`config.mk`:
```
export PLATFORM = asap7
export DESIGN_NAME = eq_band_sched
export DESIGN_NICKNAME = d
export VERILOG_FILES = /design/src/rtl/eq_band_sched.sv
export SDC_FILE = /design/constraint.sdc
export NUM_CORES = 1
export LEC_CHECK = 0
export ABC_AREA = 0
export BUFFER_PORTS_ARGS = -buffer_cell BUFx2_ASAP7_75t_R
export CAP_MARGIN = 30
export CORE_UTILIZATION = 30
export CORNER = BC
export CTS_CLUSTER_SIZE = 10
export DETAILED_ROUTE_END_ITERATION = 8
export HOLD_SLACK_MARGIN = 15.0
export PLACE_DENSITY = 0.55
export SLEW_MARGIN = 40
export SYNTH_ARGS = -nofsm -noshare
export SYNTH_HDL_FRONTEND = slang
export SYNTH_SLANG_ARGS = --single-unit
```
`constraint.sdc`:
```
# times in ps, capacitances in fF
create_clock -name clk -period 250 [get_ports clk]
set_clock_uncertainty 5 [all_clocks]
set_input_delay 50 -clock clk [delete_from_list [all_inputs] [get_ports clk]]
set_output_delay 50 -clock clk [all_outputs]
set_load 5 [all_outputs]
```
`src/rtl/eq_band_sched.sv`:
```
// Per-sample scheduler sharing one band-filter engine across all EQ bands and both channels.
// Optional per-band muting is compiled in when BAND_MUTE_EN is defined.
module eq_band_sched #(
  parameter int unsigned NUM_BANDS = 5,
  parameter int unsigned TIMEOUT   = 255
) (
  input  logic        clk,
  input  logic        rst,
  input  logic        valid,
  input  logic [15:0] lft_in,
  input  logic [15:0] rht_in,
  output logic        eng_start,
  output logic [2:0]  eng_band,
  output logic        eng_chan,
  output logic [15:0] eng_sample,
  input  logic        eng_done,
  input  logic [15:0] eng_result,
  output logic [15:0] lft_out,
  output logic [15:0] rht_out,
  output logic        out_rdy,
  output logic        busy,
  output logic        overrun,
  output logic        timeout_err
`ifdef BAND_MUTE_EN
  ,
  input  logic [7:0]  band_mute
`endif
);

  localparam int unsigned SMP_W = 16;
  localparam int unsigned ACC_W = 20;
  localparam int unsigned CNT_W = 10;
  localparam int unsigned BND_W = 3;
  localparam int unsigned IDX_W = 4;

  typedef enum logic [1:0] {S_IDLE, S_ISSUE, S_WAIT, S_DONE} state_t;

  // Lowest unmuted band index >= from; NUM_BANDS when none remain.
  function automatic logic [IDX_W-1:0] find_band(input logic [7:0] mute, input logic [IDX_W-1:0] from);
    logic [IDX_W-1:0] res;
    logic             hit;
    res = IDX_W'(NUM_BANDS);
    hit = 1'b0;
    for (int unsigned i = 0; i < 8; i++) begin
      if (!hit && (i < NUM_BANDS) && (IDX_W'(i) >= from) && !mute[3'(i)]) begin
        res = IDX_W'(i);
        hit = 1'b1;
      end
    end
    return res;
  endfunction

  function automatic logic [SMP_W-1:0] sat16(input logic signed [ACC_W-1:0] a);
    if (a > 20'sd32767)       return 16'h7FFF;
    else if (a < -20'sd32768) return 16'h8000;
    else                      return a[SMP_W-1:0];
  endfunction

  state_t                   r_state, w_state_n;
  logic                     r_valid;
  logic [SMP_W-1:0]         r_lft_s, r_rht_s, w_lft_s_n, w_rht_s_n;
  logic signed [ACC_W-1:0]  r_acc_l, r_acc_r, w_acc_l_n, w_acc_r_n;
  logic [BND_W-1:0]         r_band, w_band_n;
  logic                     r_chan, w_chan_n;
  logic [CNT_W-1:0]         r_cnt, w_cnt_n;
  logic [7:0]               r_mute, w_mute_n, w_mute_in;
  logic                     r_eng_start, w_start_n;
  logic [SMP_W-1:0]         r_eng_sample, w_eng_sample_n;
  logic [SMP_W-1:0]         r_lft_out, r_rht_out, w_lft_out_n, w_rht_out_n;
  logic                     r_out_rdy, w_out_rdy_n;
  logic                     r_busy, w_busy_n;
  logic                     r_overrun, w_overrun_n;
  logic                     r_tmo, w_tmo_n;
  logic                     w_frame;
  logic                     w_adv;
  logic signed [ACC_W-1:0]  w_res_ext;
  logic [IDX_W-1:0]         w_first, w_next;

`ifdef BAND_MUTE_EN
  assign w_mute_in = band_mute;
`else
  assign w_mute_in = 8'h00;
`endif

  assign w_frame   = valid & ~r_valid;
  assign w_res_ext = {{(ACC_W-SMP_W){eng_result[SMP_W-1]}}, eng_result};
  assign w_first   = find_band(w_mute_in, IDX_W'(0));
  assign w_next    = find_band(r_mute, IDX_W'(r_band) + IDX_W'(1));

  assign eng_start   = r_eng_start;
  assign eng_band    = r_band;
  assign eng_chan    = r_chan;
  assign eng_sample  = r_eng_sample;
  assign lft_out     = r_lft_out;
  assign rht_out     = r_rht_out;
  assign out_rdy     = r_out_rdy;
  assign busy        = r_busy;
  assign overrun     = r_overrun;
  assign timeout_err = r_tmo;

  always_ff @(posedge clk) begin
    if (rst) r_state <= S_IDLE;
    else     r_state <= w_state_n;
  end

  // Next-state, job sequencing and accumulation.
  always_comb begin
    w_state_n   = r_state;
    w_lft_s_n   = r_lft_s;
    w_rht_s_n   = r_rht_s;
    w_acc_l_n   = r_acc_l;
    w_acc_r_n   = r_acc_r;
    w_band_n    = r_band;
    w_chan_n    = r_chan;
    w_cnt_n     = r_cnt;
    w_mute_n    = r_mute;
    w_start_n   = 1'b0;
    w_lft_out_n = r_lft_out;
    w_rht_out_n = r_rht_out;
    w_out_rdy_n = 1'b0;
    w_busy_n    = r_busy;
    w_overrun_n = r_overrun | (w_frame & (r_state != S_IDLE));
    w_tmo_n     = r_tmo;
    w_adv       = 1'b0;
    case (r_state)
      S_IDLE: begin
        if (w_frame) begin
          w_lft_s_n = lft_in;
          w_rht_s_n = rht_in;
          w_acc_l_n = '0;
          w_acc_r_n = '0;
          w_busy_n  = 1'b1;
          w_mute_n  = w_mute_in;
          w_chan_n  = 1'b0;
          if (w_first < IDX_W'(NUM_BANDS)) begin
            w_band_n  = w_first[BND_W-1:0];
            w_start_n = 1'b1;
            w_state_n = S_ISSUE;
          end else begin
            w_state_n = S_DONE;
          end
        end
      end
      S_ISSUE: begin
        w_cnt_n   = '0;
        w_state_n = S_WAIT;
      end
      S_WAIT: begin
        // A done on the final timeout cycle still wins over the timeout.
        if (eng_done) begin
          w_adv = 1'b1;
          if (r_chan) w_acc_r_n = r_acc_r + w_res_ext;
          else        w_acc_l_n = r_acc_l + w_res_ext;
        end else if (r_cnt == CNT_W'(TIMEOUT - 1)) begin
          w_adv   = 1'b1;
          w_tmo_n = 1'b1;
        end else begin
          w_cnt_n = r_cnt + CNT_W'(1);
        end
        if (w_adv) begin
          if (!r_chan) begin
            w_chan_n  = 1'b1;
            w_start_n = 1'b1;
            w_state_n = S_ISSUE;
          end else if (w_next < IDX_W'(NUM_BANDS)) begin
            w_band_n  = w_next[BND_W-1:0];
            w_chan_n  = 1'b0;
            w_start_n = 1'b1;
            w_state_n = S_ISSUE;
          end else begin
            w_state_n = S_DONE;
          end
        end
      end
      S_DONE: begin
        w_lft_out_n = sat16(r_acc_l);
        w_rht_out_n = sat16(r_acc_r);
        w_out_rdy_n = 1'b1;
        w_busy_n    = 1'b0;
        w_state_n   = S_IDLE;
      end
      default: w_state_n = S_IDLE;
    endcase
    w_eng_sample_n = w_chan_n ? w_rht_s_n : w_lft_s_n;
  end

  always_ff @(posedge clk) begin
    if (rst) begin
      r_valid      <= 1'b0;
      r_lft_s      <= '0;
      r_rht_s      <= '0;
      r_acc_l      <= '0;
      r_acc_r      <= '0;
      r_band       <= '0;
      r_chan       <= 1'b0;
      r_cnt        <= '0;
      r_mute       <= '0;
      r_eng_start  <= 1'b0;
      r_eng_sample <= '0;
      r_lft_out    <= '0;
      r_rht_out    <= '0;
      r_out_rdy    <= 1'b0;
      r_busy       <= 1'b0;
      r_overrun    <= 1'b0;
      r_tmo        <= 1'b0;
    end else begin
      r_valid      <= valid;
      r_lft_s      <= w_lft_s_n;
      r_rht_s      <= w_rht_s_n;
      r_acc_l      <= w_acc_l_n;
      r_acc_r      <= w_acc_r_n;
      r_band       <= w_band_n;
      r_chan       <= w_chan_n;
      r_cnt        <= w_cnt_n;
      r_mute       <= w_mute_n;
      r_eng_start  <= w_start_n;
      r_eng_sample <= w_eng_sample_n;
      r_lft_out    <= w_lft_out_n;
      r_rht_out    <= w_rht_out_n;
      r_out_rdy    <= w_out_rdy_n;
      r_busy       <= w_busy_n;
      r_overrun    <= w_overrun_n;
      r_tmo        <= w_tmo_n;
    end
  end

endmodule
```
==> run summary, run 1 <==
Outcome: complete, but fails checks
Failing checks: setup timing
Critical path origin: r_acc_r[0]
Reg2reg start: r_acc_r[0]
DRT antenna net count: 0
TritonCTS buffer count: 17
M2 usage: 17.9%
Worst Path Arrival: 307 ps
Worst-margin pin slew: 140 ps
Worst-skew pair later-pin latency: 63 ps
Post-synthesis sequential area ratio: 30.3%
Pre-antenna DRT Iters: 4
Yosys warns: 1
PwrDens: 15500 nW/um^2
GPL Wtd Cong: 0.562
Slew headroom: 56.2%
Worst vdd ir: 10.4 mV
Row count: 78
Syn nets: 1192
Vias in the first global route: 9713
Clock sink count: 142
Area leader, netlist: DFFHQNx1
HP Start: lft_in[3]
Setup repair after global routing missed its margin: true
Max clock buf depth: 2
Mapped Area: 137 um^2
Avg Inst Size Synth: 0.120 um^2
Die footprint: 545 um^2
Largest net degree at the start of global routing: 45
Combinational Power Share: 18.1%
Worst setup EP type: flip-flop
#FFs+latches synth: 142
First-pass GRT wire length: 4.99 mm
IO buf count: 108
Initial Util: 30.5%
Register share of total power: 36.0%
DP Area: 155 um^2
CTS tree: built
I/O pins: 109
Max frequency: 3810 MHz
Tcrit/Tclk final: 105%
# setup viols final: 5
Cell count after synthesis: 1138
Post-synthesis cell type count: 46
Finished Cell Area: 167 um^2
Root Buffer: BUFx8
DR WL/cell: 2.12 um
Clock power share: 45.9%
GR peak layer: M2
Endpoints failing hold: 0
Diode count: 0
CP Max Fanout: 3
Iter 0 DRT Violations: 166
Synth top area cells: DFFHQNx1 (30%), AO21x1 (6.3%), NAND2x1 (6.0%)
Yosys top cell area share: 30.3%
Hold WC Path Type: in -> reg
M4 Usage GRT: 2.14%
Setup ws final: -12.2 ps
Share of layout cells above drive strength 1: 45.7%
Crit path time final: 262 ps
Post-DP HPWL: 2.50 mm
Routed vias: 10.5k
Drt total wl: 3.25 mm
Switching power total: 0.733 mW
Clock-pin slew on the worst setup and hold paths: 10 ps
Most common library cells after synthesis: DFFHQNx1 (142), INVx1 (122), AO21x1 (98)
Net count, final: 1418
Max-cap check violation count: 0
Async set or reset register ratio after synthesis: 0%
# DRC: 0
H-tree levels: 4
Pins over their slew limit: 0
Count leader, synth: DFFHQNx1
Via/cell ratio: 6.85
Global-route M3 utilization: 14.0%
Fraction of power spent switching nets: 28.3%
Top_reg_cell synth: DFFHQNx1
Pleak: 118 nW
Hold Slack: 18.7 ps
GRT Total Usage: 7.25%
Cell Int Power: 1.86 mW
WP data required: 295 ps
Core Area: 448 um^2
Startpoint type of the worst setup path: flip-flop
Die width: 23.3 um
Die Ht: 23.3 um
Area growth syn-to-layout: 22.4%
Critical path class: reg -> reg
Total gr overflow: 0
==> final timing paths <==
check                end  slack, ps  depth (start not counted)
max          r_acc_r[18]        -12                         10
min           r_lft_s[3]         19                          3
max reg2reg  r_acc_r[18]        -12                         10
min reg2reg  timeout_err         32                          1
==> through the flow <==
step	util (%)	total power [mW]	TNS [ps]	cells	worst slack [ps]
3_5_place_dp	34.5	1.41	-805	1440	-53.9
2_1_floorplan	-	1.31	-215	1138	-15.2
3_3_place_gp	34.5	1.40	-789	1440	-53.2
4_1_cts	37.2	2.60	-10.7	1524	-7.26
6_report	37.3	2.59	-34.3	1533	-12.2
5_1_grt	37.3	2.66	-80.5	1533	-20.2
==> flip-flops by register name, indices dropped and copies added, names as in the netlist <==
name and cells:
eng_chan 1, overrun 1, eng_start 1, eng_sample 16
rht_out 16, out_rdy 1, r_acc_r 20, timeout_err 1
lft_out 16, r_valid 1, r_lft_s 16, r_rht_s 16
busy 1, r_cnt 10, r_acc_l 20, eng_band 3
r_state 2
==> critical path, cell delays in order, from the launching register on <==
cell and delay, ps:
DFFHQNx2 45, NOR2x2 10, FAx1 23, INVx1 9, MAJx2 24, AO221x1 26
AO32x1 29, AO21x1 21, AOI22x1 13, AND4x1 24, AO211x2 17
==> kinds of logic (layout without fill, tap and decap cells) <==
group | after synthesis | count (layout) | synth area share, %
and+or+nand+nor | 396 | 396 | 26.5
buffers and inverters | 203 | 442 | 8.52
adders and majority gates | 10 | 10 | 1.07
xor gates and xnor gates | 51 | 51 | 6.00
AOI/OAI and AO/OA | 336 | 336 | 27.6
DFF | 142 | 142 | 30.3
==> area by class of cell <==
| class | count | area [um^2] |
|---|---|---|
| fill | 2155 | 281 |
| timing repair buffer | 287 | 23.5 |
| sequential | 142 | 41.5 |
| multi-input combinational | 793 | 84.2 |
| inverter | 123 | 5.57 |
| clock inverter | 13 | 2.25 |
| tap | 156 | 4.55 |
| clock buffer | 19 | 5.86 |
==> routing by layer <==
layer  wire (um)  share of wire, %
M4           235               7.2
M6             0                 0
M5            51               1.6
M3          1510                46
M2          1460                45
M7             0                 0
==> what timing repair did <==
action                                  CTS  global route
gates resized for setup                   1             2
hold buffers                             50             0
pin swaps                                10            18
endpoints found under the setup margin   11            17
hold endpoints to repair                 35             0
setup buffers                             2             9
==> cells in the final DEF (no fill, tap or decap), drive strengths merged <==
master	count
OA21	80
CKINVDC	4
NOR3	9
AO32	12
AO221	9
OR4	17
NAND3	3
MAJ	8
NAND2	96
BUF	306
DFFHQN	142
OA31	2
AO21	98
FA	2
AO222	2
OAI22	3
AND2	69
AOI221	1
AND3	45
AND4	11
AOI22	3
AO211	5
OAI21	20
OA222	2
AOI211	10
AOI21	20
AO22	19
XOR2	5
AO31	1
XNOR2	46
OA211	49
INV	132
NOR2	94
OR3	33
OR2	19
==> power groups by stage <==
stage / Combinational [mW] / Clock, mW / Sequential [mW]
3_3_place_gp: 0.447 / 0 / 0.958
5_1_grt: 0.489 / 1.24 / 0.934
6_report: 0.468 / 1.19 / 0.932
4_1_cts: 0.467 / 1.20 / 0.933
3_5_place_dp: 0.448 / 0 / 0.958
2_1_floorplan: 0.359 / 0 / 0.956
Power figures use the tool's default switching activity.
==> run 2, diff against run 1 <==
--- a/config.mk
+++ b/config.mk
@@ -8,12 +8,12 @@
 export ABC_AREA = 0
 export BUFFER_PORTS_ARGS = -buffer_cell BUFx2_ASAP7_75t_R
 export CAP_MARGIN = 30
-export CORE_UTILIZATION = 30
+export CORE_UTILIZATION = 40
 export CORNER = BC
 export CTS_CLUSTER_SIZE = 10
 export DETAILED_ROUTE_END_ITERATION = 8
 export HOLD_SLACK_MARGIN = 15.0
-export PLACE_DENSITY = 0.55
+export PLACE_DENSITY = 0.67
 export SLEW_MARGIN = 40
 export SYNTH_ARGS = -nofsm -noshare
 export SYNTH_HDL_FRONTEND = slang
==> run 2 against run 1 <==
The run still ends with setup timing unresolved. Core utilization is 12 points higher. Setup slack better by 1.5 ps. Maximum frequency rose by 0.57%. Worst hold slack lost 1.3 ps. Global-route usage grew 1.8 points. Final cell count shrank 0.91%. Non-clock buffer count up 6. Wire length down 4.7%. Register-to-register slack barely moved. Sequential cell count did not move. Critical path type unchanged. Critical endpoint is now r_acc_r[16]. Largest cell class unchanged. Largest power group unchanged.
==> run summary, run 2 (synthesized netlist as in run 1, its figures left out) <==
Pre-antenna DRT Iters: 4 (unchanged)
Die width: 20.5 um (was 23.3 um)
# DRC: 0 (unchanged)
GRT Total Usage: 9.01% (was 7.25%)
TritonCTS buffer count: 17 (unchanged)
Pleak: 117 nW (was 118 nW)
Largest net degree at the start of global routing: 42 (was 45)
Critical path class: reg -> reg (unchanged)
Core Area: 338 um^2 (was 448 um^2)
Drt total wl: 3.10 mm (was 3.25 mm)
Max frequency: 3840 MHz (was 3810 MHz)
Clock-pin slew on the worst setup and hold paths: 14 ps (was 10 ps)
Net count, final: 1424 (was 1418)
Top Registers: r_acc_l x20, r_acc_r x20 (unchanged)
Placement Setup Slack: -48.6 ps (was -53.9 ps)
Initial Util: 40.4% (was 30.5%)
Crit-path cells: NOR2x2 -> FAx1 -> INVx1 -> MAJx2 -> BUFx3 -> AOI221x1 -> OA31x2 -> BUFx3 -> OA211x2 -> XNOR2x2 -> AND3x1 -> AO21x1 (was NOR2x2 -> FAx1 -> INVx1 -> MAJx2 -> AO221x1 -> AO32x1 -> AO21x1 -> AOI22x1 -> AND4x1 -> AO211x2)
I/O pins: 109 (unchanged)
GPL Wtd Cong: 0.595 (was 0.562)
Startpoint type of the worst setup path: flip-flop (unchanged)
Vias in the first global route: 9786 (was 9713)
Tcrit/Tclk final: 104% (was 105%)
CP dominant cell by count: BUFx3
Post-DP HPWL: 2.36 mm (was 2.50 mm)
Share of layout cells above drive strength 1: 45.9% (was 45.7%)
Die footprint: 420 um^2 (was 545 um^2)
Most frequent cells in the layout: BUFx2 (163), DFFHQNx1 (140), INVx1 (120) (was BUFx2 (158), DFFHQNx1 (139), INVx1 (121))
H-tree levels: 4 (unchanged)
Via/cell ratio: 7.02 (was 6.85)
Leading cell type in the layout, fill and taps excluded: BUFx2 (unchanged)
# fillers: 1725 (was 2155)
CTS tree: built (unchanged)
Outcome: complete, but fails checks (unchanged)
Crit-path leading delay family: compound AO/OA/AOI/OAI gates (unchanged)
Setup ws final: -10.7 ps (was -12.2 ps)
Worst setup EP type: flip-flop (unchanged)
Pins over their slew limit: 0 (unchanged)
Finished Core Util: 49.2% (was 37.3%)
Die Ht: 20.5 um (was 23.3 um)
PwrDens: 14000 nW/um^2 (was 15500 nW/um^2)
Slew headroom: 69.6% (was 56.2%)
Diode count: 0 (unchanged)
Endpoints failing hold: 0 (unchanged)
DR WL/cell: 2.04 um (was 2.12 um)
Clock sink count: 142 (unchanged)
Area growth syn-to-layout: 21.6% (was 22.4%)
Hold WC Path Type: in -> reg (unchanged)
# setup viols final: 5 (unchanged)
Worst Path Arrival: 313 ps (was 307 ps)
CP Max Fanout: 3 (unchanged)
Iter 0 DRT Violations: 190 (was 166)
Total gr overflow: 0 (unchanged)
Failing checks: setup timing (unchanged)
Row count: 68 (was 78)
First-pass GRT wire length: 4.81 mm (was 4.99 mm)
Max stage delay on crit path: 47 ps (was 45 ps)
DRT antenna net count: 0 (unchanged)
WP data required: 302 ps (was 295 ps)
Routed vias: 10.7k (was 10.5k)
Max clock buf depth: 2 (unchanged)
Worst-margin pin slew: 97.4 ps (was 140 ps)
Buf/Inv on CP: 3 (was 1)
CP max stage cell: DFFHQNx2 (unchanged)
Worst vdd ir: 5.56 mV (was 10.4 mV)
Crit path time final: 261 ps (was 262 ps)
Max-cap check violation count: 0 (unchanged)
IO buf count: 108 (unchanged)
Setup repair after global routing missed its margin: true (unchanged)
Worst-skew pair later-pin latency: 66 ps (was 63 ps)
Root Buffer: BUFx4 (was BUFx8)
-- run 2: cell count changes in the layout (fill, tap and decap cells not counted), sizes merged --
cell     change
BUF          +5
CKINVDC      +4
INV          -3
-- run 2: power by group --
group          switching (mW)  internal [mW]  leakage, nW
combinational           0.244          0.224         88.8
sequential             0.0183          0.911         23.3
clock                   0.464          0.467         5.08
total                   0.726           1.60          117
-- run 2: worst paths after layout --
check / startpoint / end / depth (start not counted) / slack, ps
min: rst / timeout_err / 3 / 17
max: r_acc_r[0] / r_acc_r[16] / 12 / -11
min reg2reg: overrun / overrun / 1 / 32
max reg2reg: r_acc_r[0] / r_acc_r[16] / 12 / -11
-- run 2: final cells by class --
type / count / area (um^2) / share of cell area, %
multi-input cells: 793 / 84.2 / 50.7
flip-flops and latches: 142 / 41.4 / 24.9
repair buffers: 293 / 24.0 / 14.4
inverters: 123 / 5.58 / 3.36
well taps: 136 / 3.97 / 2.39
clock buffers: 18 / 3.60 / 2.17
clock inverters: 14 / 3.46 / 2.08
-- run 2: per-stage QoR --
step	cell area [um^2]	power, mW	std cells	hold slack [ps]	TNS (ps)
final	166	2.33	1519	17.4	-33.9
after global routing	166	2.39	1519	15.9	-71.1
after CTS	165	2.34	1507	15.1	-27.1
after detailed placement	154	1.40	1419	31.7	-932
after global placement	154	1.40	1419	31.3	-916
after floorplan	138	1.31	1138	30.3	-215
-- run 2: routing by layer --
| layer | up-vias | routed length [um] | track usage (%) |
|---|---|---|---|
| M7 | - | 0 | 0 |
| M6 | 0 | 0 | 0 |
| M3 | 554 | 1480 | 18.4 |
| M4 | 58 | 282 | 2.49 |
| M2 | 5727 | 1270 | 21.0 |
| M5 | 0 | 59 | 1.83 |
| M1 | 4317 | - | - |
-- run 2: worst register-to-register path, delay by kind of cell, from the launching register on --
family          cells  stage delay [ps]
compound gates      4               70
flops               1               47
fa+ha+maj           2               41
buf+inv             3               39
simple gates        2               29
xor+xnor            1               22
-- run 2: what timing repair did --
item	CTS	global route
hold endpoints to repair	49	2
resized for setup	1	1
hold buffers	53	2
setup buffers	3	10
pin swaps	13	9
setup endpoints to repair	9	13
==> run 3, diff against run 2 <==
--- a/config.mk
+++ b/config.mk
@@ -8,12 +8,14 @@
 export ABC_AREA = 0
 export BUFFER_PORTS_ARGS = -buffer_cell BUFx2_ASAP7_75t_R
 export CAP_MARGIN = 30
+export CELL_PAD_IN_SITES_DETAIL_PLACEMENT = 1
+export CELL_PAD_IN_SITES_GLOBAL_PLACEMENT = 1
 export CORE_UTILIZATION = 40
 export CORNER = BC
 export CTS_CLUSTER_SIZE = 10
 export DETAILED_ROUTE_END_ITERATION = 8
 export HOLD_SLACK_MARGIN = 15.0
-export PLACE_DENSITY = 0.67
+export PLACE_DENSITY = 0.8
 export SLEW_MARGIN = 40
 export SYNTH_ARGS = -nofsm -noshare
 export SYNTH_HDL_FRONTEND = slang
==> run 3 against run 2 <==
The flow still finishes with violations (setup timing). Sequential share of layout area decreased by 0.13 points. Die area did not move. Via count up 2.6%. Clock-buffer cell count unchanged. Worst hold slack improved by 0.49 ps. Global-route usage grew 1.3 points. Clock power is 6.3% higher. Power up 3.1%. Final cell count is 0.46% higher. Sequential cell count unchanged. Critical path type unchanged. Highest routed layer unchanged.
==> run summary, run 3 (synthesized netlist as in run 1, its figures left out) <==
Via/cell ratio: 7.17 (was 7.02)
Setup ws final: -10.7 ps (about the same)
Worst setup EP type: flip-flop (unchanged)
Row count: 68 (unchanged)
Placed insts: 1420 (was 1419)
Crit-path cells: NOR2x2 -> FAx1 -> INVx1 -> MAJx2 -> AO221x1 -> AO32x1 -> AO21x1 -> AOI22x1 -> AND4x1 -> AO211x2 (was NOR2x2 -> FAx1 -> INVx1 -> MAJx2 -> BUFx3 -> AOI221x1 -> OA31x2 -> BUFx3 -> OA211x2 -> XNOR2x2 -> AND3x1 -> AO21x1)
Total gr overflow: 0 (unchanged)
Setup repair after global routing missed its margin: true (unchanged)
Pins over their slew limit: 0 (unchanged)
Worst-skew pair later-pin latency: 71 ps (was 66 ps)
Area growth syn-to-layout: 22.3% (was 21.6%)
Reg2reg start: r_acc_r[0] (unchanged)
IO buf count: 108 (unchanged)
CP max stage cell: DFFHQNx2 (unchanged)
Diode count: 0 (unchanged)
Max clock buf depth: 2 (unchanged)
Fraction of power spent switching nets: 31.7% (was 31.2%)
Cell Int Power: 1.64 mW (was 1.60 mW)
Share of layout cells above drive strength 1: 46.3% (was 45.9%)
Net count, final: 1431 (was 1424)
Max-cap check violation count: 0 (unchanged)
Register Area: 41.5 um^2 (was 41.4 um^2)
Iter 0 DRT Violations: 261 (was 190)
HP Start: rht_in[14] (was rst)
Crit-path leading delay family: compound AO/OA/AOI/OAI gates (unchanged)
Endpoints failing hold: 0 (unchanged)
Final instance count without filler cells: 1526 (was 1519)
Tcrit/Tclk final: 104% (about the same)
# DRC: 0 (unchanged)
WL M2: 1.42 mm (was 1.27 mm)
Core Area: 338 um^2 (unchanged)
Vias in the first global route: 10.5k (was 9786)
DR top layer: M5 (unchanged)
CTS tree: built (unchanged)
# setup viols final: 8 (was 5)
DR WL/cell: 2.31 um (was 2.04 um)
Max frequency: 3840 MHz (about the same)
Hold WC Path Type: in -> reg (unchanged)
Root Buffer: BUFx4 (unchanged)
Wire length on M4: 255 um (was 282 um)
Drt total wl: 3.53 mm (was 3.10 mm)
First-pass GRT wire length: 5.44 mm (was 4.81 mm)
I/O pins: 109 (unchanged)
Worst Path Arrival: 312 ps (was 313 ps)
Combinational Power Share: 20.0% (was 20.1%)
Pre-antenna DRT Iters: 4 (unchanged)
Startpoint type of the worst setup path: flip-flop (unchanged)
Top Registers: r_acc_l x20, r_acc_r x20 (unchanged)
GRT Total Usage: 10.3% (was 9.01%)
Clock power share: 41.3% (was 40.0%)
Initial Util: 40.4% (unchanged)
H-tree levels: 4 (unchanged)
Buf/Inv on CP: 1 (was 3)
Die width: 20.5 um (unchanged)
Critical path origin: r_acc_r[0] (unchanged)
WP data required: 301 ps (was 302 ps)
GPL Wtd Cong: 0.594 (was 0.595)
Power, Total: 2.40 mW (was 2.33 mW)
Most frequent cells in the layout: BUFx2 (169), DFFHQNx1 (139), INVx1 (120) (was BUFx2 (163), DFFHQNx1 (140), INVx1 (120))
Register share of total power: 38.8% (was 39.9%)
Slew headroom: 64.9% (was 69.6%)
Max stage delay on crit path: 47 ps (about the same)
Multi-input logic area: 84.2 um^2 (about the same)
Worst vdd ir: 5.11 mV (was 5.56 mV)
DRT antenna net count: 0 (unchanged)
Routed vias: 10.9k (was 10.7k)
Worst-margin pin slew: 112 ps (was 97.4 ps)
Failing checks: setup timing (unchanged)
Largest net degree at the start of global routing: 39 (was 42)
Die footprint: 420 um^2 (unchanged)
PwrDens: 14400 nW/um^2 (was 14000 nW/um^2)
DR WL M3: 1.79 mm (was 1.48 mm)
Crit path time final: 261 ps (about the same)
Leading cell type in the layout, fill and taps excluded: BUFx2 (unchanged)
Critical path class: reg -> reg (unchanged)
Clock-pin slew on the worst setup and hold paths: 15 ps (was 14 ps)
CP Max Fanout: 3 (unchanged)
Switching power total: 0.760 mW (was 0.726 mW)
Clock sink count: 142 (unchanged)
Pleak: 118 nW (was 117 nW)
Outcome: complete, but fails checks (unchanged)
# fillers: 2357 (was 1725)
TritonCTS buffer count: 17 (unchanged)
Die Ht: 20.5 um (unchanged)
Post-DP HPWL: 2.53 mm (was 2.36 mm)
## run 3: through the flow
step	worst slack (ps)	TNS, ps	util (%)	instance area (um^2)	hold WS (ps)
floorplan	-15.2	-215	-	138	30.3
global placement	-51.8	-813	45.6	154	31.4
detailed placement	-53.5	-852	45.6	154	31.9
CTS	-6.92	-12.4	49.0	166	15.0
global route	-19.9	-122	49.4	167	15.6
finish	-10.7	-43.8	49.4	167	17.9
## run 3: layer usage
layer / up-vias / global-route usage (%)
M2: 6087 / 23.4
M3: 457 / 21.9
M4: 59 / 2.08
M6: 0 / 0
M5: 0 / 2.32
M1: 4332 / -
M7: - / 0
## run 3: timing repair
| action | CTS | global route |
|---|---|---|
| endpoints found under the hold margin | 49 | 4 |
| gates resized for setup | 0 | 5 |
| endpoints found under the setup margin | 6 | 23 |
| pin swaps | 9 | 20 |
| setup buffers | 1 | 13 |
| hold buffers | 57 | 4 |
## run 3: power groups by stage
stage | sequential (mW) | clock [mW] | combinational [mW]
floorplan | 0.956 | 0 | 0.359
global placement | 0.957 | 0 | 0.443
detailed placement | 0.958 | 0 | 0.448
CTS | 0.930 | 0.993 | 0.471
global route | 0.931 | 1.03 | 0.498
finish | 0.930 | 0.990 | 0.480
## run 3: final cells by class
| type | count | area share, % |
|---|---|---|
| clock inverters | 14 | 2.07 |
| well taps | 136 | 2.37 |
| clock buffers | 18 | 2.28 |
| inverters | 123 | 3.34 |
| repair buffers | 300 | 14.7 |
| multi-input cells | 793 | 50.4 |
| flip-flops and latches | 142 | 24.8 |
## run 3: path summary, 6_finish.rpt
kind	slack (ps)	endpoint	depth (start not counted)
hold / removal	18	r_rht_s[14]	5
setup reg to reg	-11	r_acc_r[18]	10
hold reg to reg	32	timeout_err	1
setup / recovery	-11	r_acc_r[18]	10
## run 3: tightest hold or removal path: cells and delay by family
kind / cells / cell delay [ps]
simple gates: 2 / 15
compound gates: 1 / 16
buf+inv: 2 / 23
